### src/rtl/counter_arbiter.sv
// Round-robin arbiter that lends one shared up-counter to NUM_REQ requesters,
// clearing it, running it to the winner's target length and pulsing done.
module counter_arbiter #(
    parameter int NUM_REQ = 4,
    parameter int CNT_W   = 4
) (
    input  logic                     clk,
    input  logic                     reset,
    input  logic [NUM_REQ-1:0]       req,
    input  logic [NUM_REQ*CNT_W-1:0] len,
    input  logic [CNT_W-1:0]         cnt_value,
    output logic                     cnt_reset,
    output logic                     cnt_enable,
    output logic [NUM_REQ-1:0]       gnt,
    output logic [NUM_REQ-1:0]       done,
    output logic                     busy,
    output logic [1:0]               state_o
);

    localparam int IDX_W = (NUM_REQ > 1) ? $clog2(NUM_REQ) : 1;

    localparam logic [1:0] IDLE  = 2'd0;
    localparam logic [1:0] CLEAR = 2'd1;
    localparam logic [1:0] RUN   = 2'd2;
    localparam logic [1:0] DONE  = 2'd3;

    // Handshake: req is a level held by the requester until it sees its done bit;
    // dropping it while granted (before DONE) aborts the job without a done pulse.

    logic [1:0]       state_q, state_d;
    logic [IDX_W-1:0] last_q, last_d;
    logic [IDX_W-1:0] win_q, win_d;
    logic [CNT_W-1:0] tgt_q, tgt_d;

    logic             pick_found;
    logic [IDX_W-1:0] pick_idx;
    logic [CNT_W-1:0] pick_len;
    logic [NUM_REQ-1:0] win_onehot;

    // Scan starts just past the previous winner and wraps around.
    always_comb begin : pick
        int cand;
        cand       = 0;
        pick_found = 1'b0;
        pick_idx   = '0;
        for (int i = 1; i <= NUM_REQ; i++) begin
            cand = int'(last_q) + i;
            if (cand >= NUM_REQ) cand = cand - NUM_REQ;
            if (!pick_found && req[cand[IDX_W-1:0]]) begin
                pick_found = 1'b1;
                pick_idx   = cand[IDX_W-1:0];
            end
        end
    end

    assign pick_len = len[pick_idx*CNT_W +: CNT_W];

    always_comb begin
        state_d = state_q;
        last_d  = last_q;
        win_d   = win_q;
        tgt_d   = tgt_q;
        case (state_q)
            IDLE: begin
                if (pick_found) begin
                    win_d   = pick_idx;
                    tgt_d   = pick_len;
                    state_d = CLEAR;
                end
            end
            CLEAR: begin
                if (!req[win_q]) begin
                    state_d = IDLE;
                    last_d  = win_q;
                end else begin
                    state_d = RUN;
                end
            end
            RUN: begin
                if (!req[win_q]) begin
                    state_d = IDLE;
                    last_d  = win_q;
                end else if (cnt_value == tgt_q) begin
                    state_d = DONE;
                end
            end
            default: begin
                state_d = IDLE;
                last_d  = win_q;
            end
        endcase
    end

    always_ff @(posedge clk) begin
        if (reset) begin
            state_q <= IDLE;
            last_q  <= IDX_W'(NUM_REQ - 1);
            win_q   <= '0;
            tgt_q   <= '0;
        end else begin
            state_q <= state_d;
            last_q  <= last_d;
            win_q   <= win_d;
            tgt_q   <= tgt_d;
        end
    end

    // Enable drops on the cycle the counter reaches the target, so it never wraps.
    assign win_onehot = NUM_REQ'(1) << win_q;
    assign busy       = (state_q != IDLE);
    assign gnt        = busy ? win_onehot : '0;
    assign done       = (state_q == DONE) ? win_onehot : '0;
    assign cnt_reset  = (state_q == CLEAR);
    assign cnt_enable = (state_q == RUN) && (cnt_value != tgt_q);
    assign state_o    = state_q;

endmodule
### config.mk
export PLATFORM = ihp-sg13g2
export DESIGN_NAME = counter_arbiter
export DESIGN_NICKNAME = d
export VERILOG_FILES = /design/src/rtl/counter_arbiter.sv
export SDC_FILE = /design/constraint.sdc
export NUM_CORES = 1
export LEC_CHECK = 0
export ABC_AREA = 1
export BUFFER_PORTS_ARGS = -buffer_cell sg13g2_buf_1
export CELL_PAD_IN_SITES_DETAIL_PLACEMENT = 1
export CELL_PAD_IN_SITES_GLOBAL_PLACEMENT = 1
export CORE_MARGIN = 35
export CORE_UTILIZATION = 38
export CTS_CLUSTER_SIZE = 5
export DETAILED_ROUTE_END_ITERATION = 8
export PLACE_DENSITY = 0.82
export SLEW_MARGIN = 20
export SYNTH_ARGS = -nofsm -noshare
export SYNTH_HDL_FRONTEND = slang
export SYNTH_SLANG_ARGS = --single-unit
### constraint.sdc
create_clock -name clk -period 1.5 [get_ports clk]
set_input_delay 0.075 -clock clk [delete_from_list [all_inputs] [get_ports clk]]
set_output_delay 0.075 -clock clk [all_outputs]
set_load 0.05 [all_outputs]
### ihp-sg13g2_excerpts/config.mk
# From ihp-sg13g2/config.mk (excerpt)
# The design's config.mk overrides what is set with ?=.
export DONT_USE_CELLS += \
sg13g2_lgcp_1 \
sg13g2_sighold \
sg13g2_slgcp_1 \
sg13g2_dfrbp_2
export IO_PLACER_V ?= Metal2
export IO_PLACER_H ?= Metal3
export MIN_ROUTING_LAYER    ?= Metal2
export MAX_ROUTING_LAYER    ?= Metal5
### ihp-sg13g2_excerpts/tech.lef
# From ihp-sg13g2/lef/sg13g2_tech.lef (excerpt)
LAYER Metal2
  TYPE ROUTING ;
  DIRECTION VERTICAL ;
  PITCH 0.48 ;
  WIDTH 0.20 ;
END Metal2
LAYER Metal3
  TYPE ROUTING ;
  DIRECTION HORIZONTAL ;
  PITCH 0.42 ;
  WIDTH 0.20 ;
END Metal3
LAYER Metal4
  TYPE ROUTING ;
  DIRECTION VERTICAL ;
  PITCH 0.48 ;
  WIDTH 0.20 ;
END Metal4
LAYER Metal5
  TYPE ROUTING ;
  DIRECTION HORIZONTAL ;
  PITCH 0.42 ;
  WIDTH 0.20 ;
END Metal5
# From ihp-sg13g2/lef/sg13g2_stdcell.lef (excerpt)
SITE CoreSite
  CLASS CORE ;
  SIZE 0.48 BY 3.78 ;
END CoreSite
### ihp-sg13g2_excerpts/setRC.tcl
# From ihp-sg13g2/setRC.tcl (excerpt)
# kohm/um and pF/um, for estimates until the routed wires are extracted.
set_layer_rc -layer Metal2 -resistance 2.53519E-03 -capacitance 1.69121E-04
set_layer_rc -layer Metal3 -resistance 1.54329E-03 -capacitance 1.82832E-04
set_layer_rc -layer Metal4 -resistance 6.31424E-04 -capacitance 1.66454E-04
set_layer_rc -layer Metal5 -resistance 6.84051E-04 -capacitance 8.57431E-05
set_wire_rc -signal -resistance 2.07259E-03 -capacitance 1.73072E-04
set_wire_rc -clock -resistance 2.48603E-03 -capacitance 1.44812E-04
### ihp-sg13g2_excerpts/cells.lib
/* An excerpt, not the whole library; the values are those that the flow read. Cells: for some kinds
   of gate, the type with the most total area after synthesis of the first run. It also covers part
   of the worst setup path after synthesis of the first run. Delay tables are given for some arcs of
   that path, cut to the rows and columns near its slews and loads. Further tables are examples,
   with their first few index points only. Other cells, attributes and tables are omitted. */
/* ihp-sg13g2/lib/sg13g2_stdcell_typ_1p20V_25C.lib */
library (sg13g2_stdcell_typ_1p20V_25C) {
  delay_model : table_lookup;
  capacitive_load_unit (1,pf);
  leakage_power_unit : "1pW";
  time_unit : "1ns";
  voltage_unit : "1V";
  input_threshold_pct_fall : 50;
  input_threshold_pct_rise : 50;
  nom_temperature : 25;
  nom_voltage : 1.2;
  output_threshold_pct_fall : 50;
  output_threshold_pct_rise : 50;
  slew_lower_threshold_pct_fall : 20;
  slew_lower_threshold_pct_rise : 20;
  slew_upper_threshold_pct_fall : 80;
  slew_upper_threshold_pct_rise : 80;
  operating_conditions (sg13g2_stdcell_typ_1p20V_25C) {
    process : 1;
    temperature : 25;
    voltage : 1.2;
  }
  lu_table_template (TIMING_DELAY_7x7ds1) {
    variable_1 : input_net_transition;
    variable_2 : total_output_net_capacitance;
  }
  power_lut_template (passive_POWER_7x1ds1) {
    variable_1 : input_transition_time;
  }
  cell (sg13g2_dfrbpq_1) {
    area : 48.9888;
    cell_leakage_power : 510.516;
    pin (Q) {
      direction : "output";
      function : "IQ";
      timing () {
        related_pin : "CLK";
        timing_sense : non_unate;
        timing_type : rising_edge;
        cell_rise (TIMING_DELAY_7x7ds1) {
          index_1 ("0.0186, 0.0966");
          index_2 ("0.0234, 0.039, 0.0648");
          values ( \
            "0.221556, 0.264872, 0.336742", \
            "0.259702, 0.303134, 0.374646" \
          );
        }
      }
    }
    pin (CLK) {
      direction : "input";
      capacitance : 0.00276968;
      rise_capacitance : 0.00296935;
      fall_capacitance : 0.00253673;
      internal_power () {
        rise_power (passive_POWER_7x1ds1) {
          index_1 ("0.0186, 0.0966, 0.174");
          values ( \
            "0.0110468, 0.0106605, 0.0106869" \
          );
        }
      }
    }
    pin (D) {
      direction : "input";
      capacitance : 0.00141962;
      rise_capacitance : 0.00140953;
      fall_capacitance : 0.00142972;
    }
    pin (RESET_B) {
      direction : "input";
      capacitance : 0.00508666;
      rise_capacitance : 0.00509659;
      fall_capacitance : 0.00507838;
    }
    ff (IQ,IQN) {
      clear : "RESET_B'";
      clocked_on : "CLK";
      next_state : "D";
    }
  }
  cell (sg13g2_nand2_2) {
    area : 10.8864;
    cell_leakage_power : 160.595;
    pin (Y) {
      direction : "output";
      function : "!(A*B)";
    }
    pin (A) {
      direction : "input";
      capacitance : 0.00559162;
      rise_capacitance : 0.00568422;
      fall_capacitance : 0.00549903;
    }
    pin (B) {
      direction : "input";
      capacitance : 0.00571313;
      rise_capacitance : 0.00595231;
      fall_capacitance : 0.00547395;
    }
  }
  cell (sg13g2_nor2_1) {
    area : 7.2576;
    pin (Y) {
      direction : "output";
      function : "!(A+B)";
      timing () {
        related_pin : "A";
        timing_sense : negative_unate;
        timing_type : combinational;
        cell_fall (TIMING_DELAY_7x7ds1) {
          index_1 ("0.174, 0.3294, 0.6408");
          index_2 ("0.001, 0.0234, 0.039");
          values ( \
            "0.0665129, 0.158645, 0.202051", \
            "0.0866908, 0.21205, 0.267323", \
            "0.113926, 0.290583, 0.365769" \
          );
        }
      }
    }
    pin (A) {
      direction : "input";
      capacitance : 0.00304068;
      rise_capacitance : 0.00301218;
      fall_capacitance : 0.00306918;
    }
    pin (B) {
      direction : "input";
      capacitance : 0.00291906;
      rise_capacitance : 0.00299277;
      fall_capacitance : 0.00284534;
    }
  }
  cell (sg13g2_nor2b_1) {
    area : 9.072;
    pin (Y) {
      direction : "output";
      function : "!(A+!B_N)";
      timing () {
        related_pin : "B_N";
        timing_sense : positive_unate;
        timing_type : combinational;
        cell_rise (TIMING_DELAY_7x7ds1) {
          index_1 ("0.6408, 1.263");
          index_2 ("0.0234, 0.039, 0.0648");
          values ( \
            "0.335331, 0.425212, 0.574097", \
            "0.399417, 0.489182, 0.638048" \
          );
        }
      }
    }
    pin (A) {
      direction : "input";
      capacitance : 0.00292348;
      rise_capacitance : 0.00299738;
      fall_capacitance : 0.00284958;
    }
    pin (B_N) {
      direction : "input";
      capacitance : 0.00226593;
      rise_capacitance : 0.00229613;
      fall_capacitance : 0.00223574;
    }
  }
  cell (sg13g2_nor3_1) {
    area : 9.072;
    cell_leakage_power : 95.0841;
    pin (Y) {
      direction : "output";
      function : "!(A+B+C)";
      timing () {
        related_pin : "C";
        timing_sense : negative_unate;
        timing_type : combinational;
        cell_rise (TIMING_DELAY_7x7ds1) {
          index_1 ("0.0966, 0.174");
          index_2 ("0.039, 0.0648");
          values ( \
            "0.42247, 0.648649", \
            "0.452484, 0.678887" \
          );
        }
      }
    }
    pin (A) {
      direction : "input";
      capacitance : 0.00301098;
      rise_capacitance : 0.00297013;
      fall_capacitance : 0.00305182;
    }
    pin (B) {
      direction : "input";
      capacitance : 0.00302226;
      rise_capacitance : 0.00301265;
      fall_capacitance : 0.00303188;
    }
    pin (C) {
      direction : "input";
      capacitance : 0.00289876;
      rise_capacitance : 0.00297618;
      fall_capacitance : 0.00282134;
    }
  }
  cell (sg13g2_o21ai_1) {
    area : 9.072;
    cell_leakage_power : 126.64;
    pin (Y) {
      direction : "output";
      function : "!((A1+A2)*B1)";
    }
    pin (A1) {
      direction : "input";
      capacitance : 0.00337155;
      rise_capacitance : 0.00346418;
      fall_capacitance : 0.00327892;
    }
    pin (A2) {
      direction : "input";
      capacitance : 0.0033406;
      rise_capacitance : 0.00352754;
      fall_capacitance : 0.00315366;
    }
    pin (B1) {
      direction : "input";
      capacitance : 0.00320963;
      rise_capacitance : 0.00329962;
      fall_capacitance : 0.00311964;
    }
  }
  cell (sg13g2_xor2_1) {
    area : 14.5152;
    cell_leakage_power : 184.817;
    pin (X) {
      direction : "output";
      function : "(A^B)";
    }
    pin (A) {
      direction : "input";
      capacitance : 0.00574527;
      rise_capacitance : 0.00581365;
      fall_capacitance : 0.00567688;
    }
    pin (B) {
      direction : "input";
      capacitance : 0.00513561;
      rise_capacitance : 0.00521677;
      fall_capacitance : 0.00505445;
    }
  }
}
Word-level counts from Yosys, hierarchy flattened

Index checks and enable logic that the tools add are counted.

Flip-flop bits (word level): 10
Output and inout bits: 13

Shifts and indexed selects: 2
Magnitude comparators: 9
Add/subtract/negate cells: 8
Equality and inequality tests: 8
Mux-type cells: 31
Bitwise logic cells: 1
Reduce and logical (&&, ||, !) cells: 13

Operators by type and width:

| kind                                                        | number |
|---|---|
| two-way mux 2 bit                                           | 13 |
| variable part select 16 x 5 -> 4 bit                        | 1 |
| less-than comparator 2 x 3 -> 1 bit (second input constant) | 5 |
| binary-select mux 1 bit (select 2 bit)                      | 5 |
| >= comparator 3 bit (second input constant)                 | 3 |
| two-way mux 1 bit                                           | 9 |
| two-way mux 4 bit                                           | 2 |
| subtractor 2 x 1 -> 2 bit (second input constant)           | 4 |
| adder 2 x 2 -> 3 bit (second input constant)                | 2 |
| case mux 2 bit (3 select lines)                             | 1 |
| AND reduction 2 bit                                         | 3 |
| adder 2 x 3 -> 4 bit (second input constant)                | 1 |
| equality test 2 bit (second input constant)                 | 2 |
| equality test 4 bit                                         | 1 |
| >= comparator 4 x 3 -> 1 bit (second input constant)        | 1 |
| logical AND 1 bit                                           | 4 |
| inequality test 2 bit (second input constant)               | 2 |
| inequality test 4 bit                                       | 1 |
| case mux 2 bit (2 select lines)                             | 1 |
| << shifter 1 x 2 -> 4 bit (first input constant)            | 1 |
| adder 2 x 1 -> 3 bit (second input constant)                | 1 |
| logical NOT 1 bit                                           | 3 |
| inequality test 3 bit (second input constant)               | 1 |
| equality test 2 x 1 -> 1 bit (second input constant)        | 1 |
| 4 further kinds                                             | 4 |

Longest topological paths before layout

Gate-level depths: netlist of the first run.

Word-level depth: 17
Depth in mapped cells: 14

Least setup slack after synthesis of the first run

Ideal clock, no wire load.

Kind: flip-flop to output port
From: register state_q[1], in the netlist state_o[1]
To: output port done[2]
Arrival time: 1.523 ns
Path buffers: 0
Slack: -0.098 ns
Cell stages (with the launch flop): 4
Required time: 1.425 ns
Path through: dfrbpq_1 > nor2_1 > nor3_1 > nor2b_1

Word-level cells in the longest chain between the ends: 2

Ends and longest elaborated chain:

| element                | RTL line | RTL |
|---|---|---|
| start, declared        | 30       | `logic [1:0] state_q, state_d;` |
| start signal, assigned | 101      | `state_q <= state_d;` |
| equality test 2 bit    | 112      | `assign done = (state_q == DONE) ? win_onehot : '0;` |
| two-way mux 4 bit      | 112      |  |
| end, declared          | 15       | `output logic [NUM_REQ-1:0] done,` |

No other way between the ends.

Worst setup path after layout of the first run

From: register last_q[0]
To: register tgt_q[1]

Word-level cells in the longest chain between the ends: 16
Elaborated cells on any way between the ends: 40
Those cells by class: 8 x add/sub; 4 x order compare; 1 x shift; 20 x mux; 7 x reduce/logical

Ends and longest elaborated chain:

| element                                                                     | RTL line | RTL |
|---|---|---|
| start, declared                                                             | 31       | `logic [IDX_W-1:0] last_q, last_d;` |
| start signal, assigned                                                      | 97       | `last_q <= IDX_W'(NUM_REQ - 1);` |
| start signal, assigned                                                      | 102      | `last_q <= last_d;` |
| adder 2 x 1 -> 3 bit                                                        | 47       | `cand = int'(last_q) + i;` |
| >= comparator 3 bit or subtractor 2 x 1 -> 2 bit (tied branches)            | 48       | `if (cand >= NUM_REQ) cand = cand - NUM_REQ;` |
| two-way mux 2 bit                                                           | 48       |  |
| binary-select mux 1 bit (select 2 bit)                                      | 49       | `if (!pick_found && req[cand[IDX_W-1:0]]) begin` |
| two-way mux 1 bit (not written as such)                                     | 49       |  |
| two-way mux 1 bit                                                           | 49       |  |
| logical NOT 1 bit                                                           | 49       |  |
| logical AND 1 bit                                                           | 49       |  |
| two-way mux 1 bit                                                           | 49       |  |
| logical NOT 1 bit                                                           | 49       |  |
| logical AND 1 bit                                                           | 49       |  |
| two-way mux 1 bit                                                           | 49       |  |
| logical NOT 1 bit                                                           | 49       |  |
| logical AND 1 bit                                                           | 49       |  |
| two-way mux 2 bit or two-way mux 1 bit (tied branches)                      | 49       |  |
| variable part select 16 x 5 -> 4 bit or AND reduction 2 bit (tied branches) | -        |  |
| end signal, assigned                                                        | 104      | `tgt_q <= tgt_d;` |
| end, declared                                                               | 33       | `logic [CNT_W-1:0] tgt_q, tgt_d;` |

Parallel ways exist; a longest one is shown, timed or not. The select of a mux whose other input is x is not followed.
A chain may end at the register's enable or synchronous reset.

Use of the excerpt's cells after synthesis of the first run

Instances and area:

| cell type                     | number | area (um^2) |
|---|---|---|
| dfrbpq_1                      | 10     | 489.9 |
| nand2_2                       | 17     | 185.1 |
| o21ai_1                       | 12     | 108.9 |
| xor2_1                        | 6      | 87.1 |
| nor3_1                        | 9      | 81.6 |
| nor2_1                        | 10     | 72.6 |
| nor2b_1                       | 1      | 9.1 |
| types not in the excerpt (19) | 83     | 754.8 |
| total                         | 148    | 1789.0 |

Slew, load and delay along the worst setup path after synthesis of the first run

Ideal clock, no wire load.

Kind: flip-flop to output port
Launch clock arrival: 0.0000 ns

Arc by arc:

| cell type | pins     | transitions  | slew at the input (ns) | load capacitance (pF) | cell delay (ns) | output arrival (ns) |
|---|---|---|---|---|---|---|
| dfrbpq_1  | CLK -> Q | rise -> rise | 0.0000                 | 0.0648                | 0.3276          | 0.3276 |
| nor2_1    | A -> Y   | rise -> fall | 0.2689                 | 0.0169                | 0.1584          | 0.4860 |
| nor3_1    | C -> Y   | fall -> rise | 0.1114                 | 0.0523                | 0.5448          | 1.0308 |
| nor2b_1   | B_N -> Y | rise -> rise | 0.6717                 | 0.0500                | 0.4919          | 1.5227 |

Arrival time: 1.5227 ns
Required time: 1.4250 ns
Slack: -0.0977 ns

==> flow_metrics.py, run 1 <==
metrics = {
    "clock_tree": {
        "clock_sinks": 10,
        "cts_root_buf": "buf_2",
        "cts_max_path_buffers": 2,
        "htree_levels": 1,
        "path_clk_slew_ns": 0.06,
        "clk_latency_ns": 0.16,
        "tritoncts": "done",
        "ctsHoldBuffers": 0,
        "numCtsBuffers": 3,
    },
    "layout": {
        "design_area_um2": 2170,
        "final_cell_count_no_fill": 203,
        "drive_gt1_share_pct": 17.7,
        "insertedDiodeCount": 0,
        "nets": 231,
        "fill_cells": 367,
        "synthToLayoutAreaGrowth_pct": 21.3,
    },
    "logic_synthesis": {
        "synth_largest_area_cell": "dfrbpq_1",
        "synth_area_um2": 1790,
        "yosysMostFrequentCell": "nand2_1",
        "muxShareOfSynthArea_pct": 0,
        "synth_comb_area_leader": "simple AND/OR/NAND/NOR gates",
        "avgSynthCellArea_um2": 12.1,
        "synth_cell_types": 26,
        "synth-seq-cells": 10,
        "synth-simple-area-share_pct": 46.8,
        "yosys_warnings": 1,
        "synth_compound_area_share_pct": 11.4,
        "synth_area_leaders": "dfrbpq_1, nand2_2, nand3_1",
        "synth_xor_area_share_pct": 5.68,
        "ys.flop_type": "dfrbpq_1",
        "synthCells": 148,
        "synth_top_area_share_pct": 27.4,
        "synth_common_cells": "nand2_1, nand3_1, nand2_2, inv_1, o21ai_1",
        "synth-seq-area-share_pct": 27.4,
    },
    "route": {
        "avgViaCountPerCell": 5.45,
        "wl_metal4_um": 54,
        "vias": 1107,
        "antenna_left": 0,
        "drtPass1Iterations": 4,
        "post_drt_wl_per_cell_um": 25.2,
        "routed.top_layer": "Metal4",
        "wl_metal3_mm": 2.50,
        "drc": 0,
        "drt_iter0_drc": 37,
        "wl_metal2_mm": 2.56,
        "wirelength_mm": 5.12,
    },
    "global_routing": {
        "grt_use_total_pct": 3.63,
        "grt_pass1_vias": 1201,
        "grt_first_pass_wirelength_mm": 7.98,
        "antenna_found_initial": 0,
        "grt_max_degree": 9,
        "grt-ovfl-total": 0,
    },
    "min_path": {
        "hp-class": "in -> reg",
    },
    "setup_path": {
        "reg2regPathDepth": 13,
        "r2r_slack_ns": 0.13,
        "cp.required_ns": 1.54,
        "crit_fanout": 8,
        "r2r_start": "last_q[0]",
        "cp-start-kind": "flip-flop",
        "rr_endpoint": "tgt_q[1]",
        "critPathCapture": "tgt_q[1]",
        "worstSetupEndpointType": "flip-flop",
        "crit_start": "last_q[0]",
        "arrival_ns": 1.41,
        "critPathKind": "reg -> reg",
    },
    "power": {
        "power.total_uw": 1840,
        "peakVddDrop_v": 0.00583,
        "power_density_nw_per_um2": 850,
        "p_leak_uw": 0.123,
    },
    "floorplan": {
        "dieHeight_um": 139,
        "std_cell_rows": 17,
        "fp.dieArea_um2": 19200,
        "nWellTaps": 0,
        "coreArea_um2": 4380,
        "ios": 39,
        "die_w_um": 139,
        "initial_core_util_pct": 40.8,
    },
    "placed_design": {
        "io_buffers": 38,
        "dp.cells": 199,
        "place_area_um2": 2130,
        "hpwl_mm": 4.59,
        "finalWeightedCongestion": 0.581,
        "dpl_worst_slack_ns": -0.0141,
    },
    "timing": {
        "holdWs_ns": 0.120,
        "rsz0062_at_grt": "false",
        "layout_min_cycle_time_ns": 1.37,
        "slew_headroom_pct": 90.0,
        "skew_ns": 0.00532,
        "worstMarginPinSlew_ns": 0.252,
        "fin_ws_ns": 0.129,
        "drv_fanout": 0,
        "finalHoldViolations": 0,
        "setup_viol": 0,
        "drv_slew": 0,
        "period_share_pct": 91.4,
        "fmax_mhz": 729,
    },
    "flow_run": {
        "drv_cap": 0,
    },
    "status": {
        "status": "complete, no violations",
    },
}
metrics by stage:
| step | TNS, ns | util (%) |
|---|---|---|
| 6_report | 0 | 49.5 |
| 2_1_floorplan | 0 | - |
| 5_1_grt | 0 | 49.5 |
| 3_5_place_dp | -0.0141 | 48.6 |
| 4_1_cts | 0 | 49.3 |
| 3_3_place_gp | 0 | 48.6 |
state kept, by name, indices dropped and copies added, names as in the netlist:
register	count
win_q	2
tgt_q	4
last_q	2
state_o	2
placed cells by master, fill, tap and decap left out, types with 6 or more instances in the layout:
master,instances
inv_1,13
xor2_1,6
o21ai_1,12
nor2_1,10
tiehi,10
nand2_1,24
nand2_2,17
nor3_1,8
nand3_1,20
buf_1,42
dfrbpq_1,9
buf_2,7
metal layers:
metal / vias to the layer above / global-route usage (%)
Metal1: 595 / -
Metal2: 498 / 8.30
Metal3: 14 / 6.34
Metal4: 0 / 0.0457
Metal5: - / 0
power by group:
group          internal (uW)  switching (uW)
Clock                   39.8            52.1
Combinational            405             773
Sequential               492            81.8
worst min path at each step:
stage                     slack, ns  cells after the start  start          to
after floorplan                0.13                      1  reset  state_o[1]
after CTS                      0.10                      2  reset  state_o[1]
after global placement         0.29                      2  reset  state_o[1]
after detailed placement       0.28                      2  reset  state_o[1]
after global routing           0.12                      2  reset  state_o[1]
final                          0.12                      2  reset  state_o[1]
kinds of logic (layout without fill, tap and decap cells):
logic type / after synthesis / count (layout)
buf+inv: 17 / 63
xor+xnor: 7 / 7
compound gates: 20 / 20
flops: 10 / 10
other cells: 1 / 10
simple gates: 93 / 93
worst max-delay path, cell delays in order (launching register included):
cell	delay, ns
dfrbpq_2	0.27
buf_1	0.11
xor2_1	0.14
nand2_2	0.08
nand2_2	0.06
nand2_2	0.05
nand2_2	0.04
nand2_2	0.05
nand2_2	0.04
buf_2	0.11
nand2_1	0.07
nand3_1	0.05
nand2_1	0.09
a21oi_2	0.07
layout make-up:
cell class / count / area, um^2 / area share (%)
tie cells: 10 / 72.6 / 3.34
inverters: 14 / 88.9 / 4.10
flip-flops and latches: 10 / 492 / 22.7
repair buffers: 46 / 341 / 15.7
clock buffers: 3 / 27.2 / 1.25
multi-input cells: 120 / 1150 / 52.9
what timing repair did:
action | CTS | global route
endpoints found under the setup margin | 1 | 4
gates resized for setup | 1 | 3
cloned | 0 | 0
setup buffers | 0 | 1
Power figures use the tool's default switching activity.
==> run 2: changes to the inputs <==
--- a/config.mk
+++ b/config.mk
@@ -7,13 +7,11 @@
 export LEC_CHECK = 0
 export ABC_AREA = 1
 export BUFFER_PORTS_ARGS = -buffer_cell sg13g2_buf_1
-export CELL_PAD_IN_SITES_DETAIL_PLACEMENT = 1
-export CELL_PAD_IN_SITES_GLOBAL_PLACEMENT = 1
-export CORE_MARGIN = 35
-export CORE_UTILIZATION = 38
+export CORE_AREA = 35 35 98 101
 export CTS_CLUSTER_SIZE = 5
 export DETAILED_ROUTE_END_ITERATION = 8
-export PLACE_DENSITY = 0.82
+export DIE_AREA = 0 0 133 136
+export PLACE_DENSITY = 0.73
 export SLEW_MARGIN = 20
 export SYNTH_ARGS = -nofsm -noshare
 export SYNTH_HDL_FRONTEND = slang
==> run 2 against run 1 <==
Against the previous run:
- non-clock buffer count rose by 1
- critical path depth rose by 1
- design area rose by 1.0%
- routed wire length fell by 10%
- global-route usage fell by 0.24 points
- sequential power fell by 1%
- flip-flop and latch count did not move
- power rose by 0.23%
==> flow_metrics.py, run 2 (synthesis gave the netlist of run 1 again) <==
metrics = {
    "route": {
        "vias": 1090,
        "drtPass1Iterations": 4,
        "antenna_left": 0,
        "drc": 0,
        "post_drt_wl_per_cell_um": 22.5,
        "drt_iter0_drc": 31,
        "wirelength_mm": 4.60,
        "avgViaCountPerCell": 5.34,
    },
    "power": {
        "power_density_nw_per_um2": 843,
        "peakVddDrop_v": 0.0123,
        "p_leak_uw": 0.106,
        "sequentialPowerShare_pct": 30.6,
        "p_clk_share_pct": 5.4,
        "power_frac_comb_pct": 64.0,
        "p_sw_uw": 903,
        "internal-power_uw": 946,
        "swShare_pct": 48.8,
    },
    "layout": {
        "largest_reg_flops": 4,
        "final_cell_mix": "buf_1, nand2_1, nand3_1, nand2_2, inv_1",
        "largest_register": "tgt_q",
        "nets": 232,
        "insertedDiodeCount": 0,
        "drive_gt1_share_pct": 17.6,
        "final_common_cell": "buf_1",
        "final_cell_count_no_fill": 204,
        "synthToLayoutAreaGrowth_pct": 22.5,
    },
    "clock_tree": {
        "numCtsBuffers": 3,
        "clk_latency_ns": 0.17,
        "clock_sinks": 10,
        "path_clk_slew_ns": 0.07,
        "tritoncts": "done",
        "cts_root_buf": "buf_2",
        "ctsHoldBuffers": 0,
        "htree_levels": 1,
        "cts_max_path_buffers": 2,
    },
    "setup_path": {
        "worstSetupEndpointType": "flip-flop",
        "reg2regPathDepth": 14,
        "cp.required_ns": 1.54,
        "cp-start-kind": "flip-flop",
        "arrival_ns": 1.41,
        "crit_fanout": 8,
        "critPathKind": "reg -> reg",
    },
    "timing": {
        "layout_min_cycle_time_ns": 1.37,
        "period_share_pct": 91.6,
        "setup_viol": 0,
        "holdWs_ns": 0.111,
        "skew_ns": 0.0148,
        "fmax_mhz": 728,
        "slew_headroom_pct": 90.5,
        "drv_fanout": 0,
        "finalHoldViolations": 0,
        "drv_slew": 0,
        "worstMarginPinSlew_ns": 0.239,
    },
    "min_path": {
        "hp-class": "in -> reg",
        "whs_path_depth": 2,
    },
    "global_routing": {
        "grt_pass1_vias": 1069,
        "grt_first_pass_wirelength_mm": 6.86,
        "grt_use_total_pct": 3.39,
        "grt_max_degree": 9,
        "antenna_found_initial": 0,
        "grt-ovfl-total": 0,
    },
    "status": {
        "status": "complete, no violations",
    },
    "floorplan": {
        "coreArea_um2": 3800,
        "die_w_um": 133,
        "nWellTaps": 0,
        "dieHeight_um": 136,
        "initial_core_util_pct": 47.0,
        "fp.dieArea_um2": 18100,
        "std_cell_rows": 16,
        "ios": 39,
    },
    "flow_run": {
        "drv_cap": 0,
    },
    "placed_design": {
        "finalWeightedCongestion": 0.551,
        "hpwl_mm": 3.95,
        "dp.cells": 198,
        "io_buffers": 38,
    },
}
[run 2: cell count changes in the layout (fill, tap and decap cells not counted)]
cell	previous run	this run
buf_1	42	44
dfrbpq_1	9	8
dfrbpq_2	1	2
buf_8	0	1
buf_2	7	5
[run 2: power by group through the flow]
| stage | Sequential, uW | Combinational [uW] | Clock [uW] |
|---|---|---|---|
| after floorplan | 562 | 925 | 0 |
| after global placement | 574 | 1100 | 0 |
| after detailed placement | 577 | 1140 | 0 |
| after CTS | 570 | 1140 | 101 |
| after global routing | 578 | 1310 | 113 |
| final | 566 | 1180 | 99.1 |
[run 2: critical path: stages, from the launching register on]
cell and delay, ns:
dfrbpq_2 0.24, buf_8 0.10, inv_8 0.03, nand2_2 0.03, nand2_2 0.06, nor2_2 0.10
nand2_1 0.08, nand2_2 0.04, nand2_2 0.05, nand2_2 0.04, buf_1 0.15, nand3_1 0.10
nand3_1 0.06, nand2_1 0.10, a21oi_2 0.07
[run 2: metal layers]
layer	wire length, um	track usage (%)
Metal2	2200	7.68
Metal3	2310	6.06
Metal4	90	0
Metal5	2	0
[run 2: through the flow]
stage / setup slack (ns) / TNS (ns) / util, % / total power (uW) / instance area, um^2
floorplan: 0.0244 / 0 / - / 1490 / 1860
global placement: 0.138 / 0 / 55.8 / 1680 / 2120
detailed placement: 0.0486 / 0 / 55.8 / 1720 / 2120
CTS: 0.000589 / 0 / 56.5 / 1820 / 2150
global route: -0.0100 / -0.0100 / 57.6 / 2000 / 2190
finish: 0.127 / 0 / 57.6 / 1850 / 2190
[run 2: cell type report]
type,instances,area [um^2]
Sequential cell,10,494
Clock buffer,3,27.2
Inverter,14,88.9
Multi-Input combinational cell,120,1150
Timing Repair Buffer,47,361
Tie cell,10,72.6
Fill cell,247,1610
[run 2: path summary, 6_finish.rpt]
check | startpoint | endpoint | slack (ns)
max | last_q[0] | tgt_q[0] | 0.13
min | reset | state_o[1] | 0.11
max reg2reg | last_q[0] | tgt_q[0] | 0.13
min reg2reg | tgt_q[3] | tgt_q[3] | 0.37
[run 2: timing repair]
action | 4_1_cts | 5_1_grt
gates resized for setup | 0 | 2
setup buffers | 0 | 3
setup endpoints to repair | 0 | 4
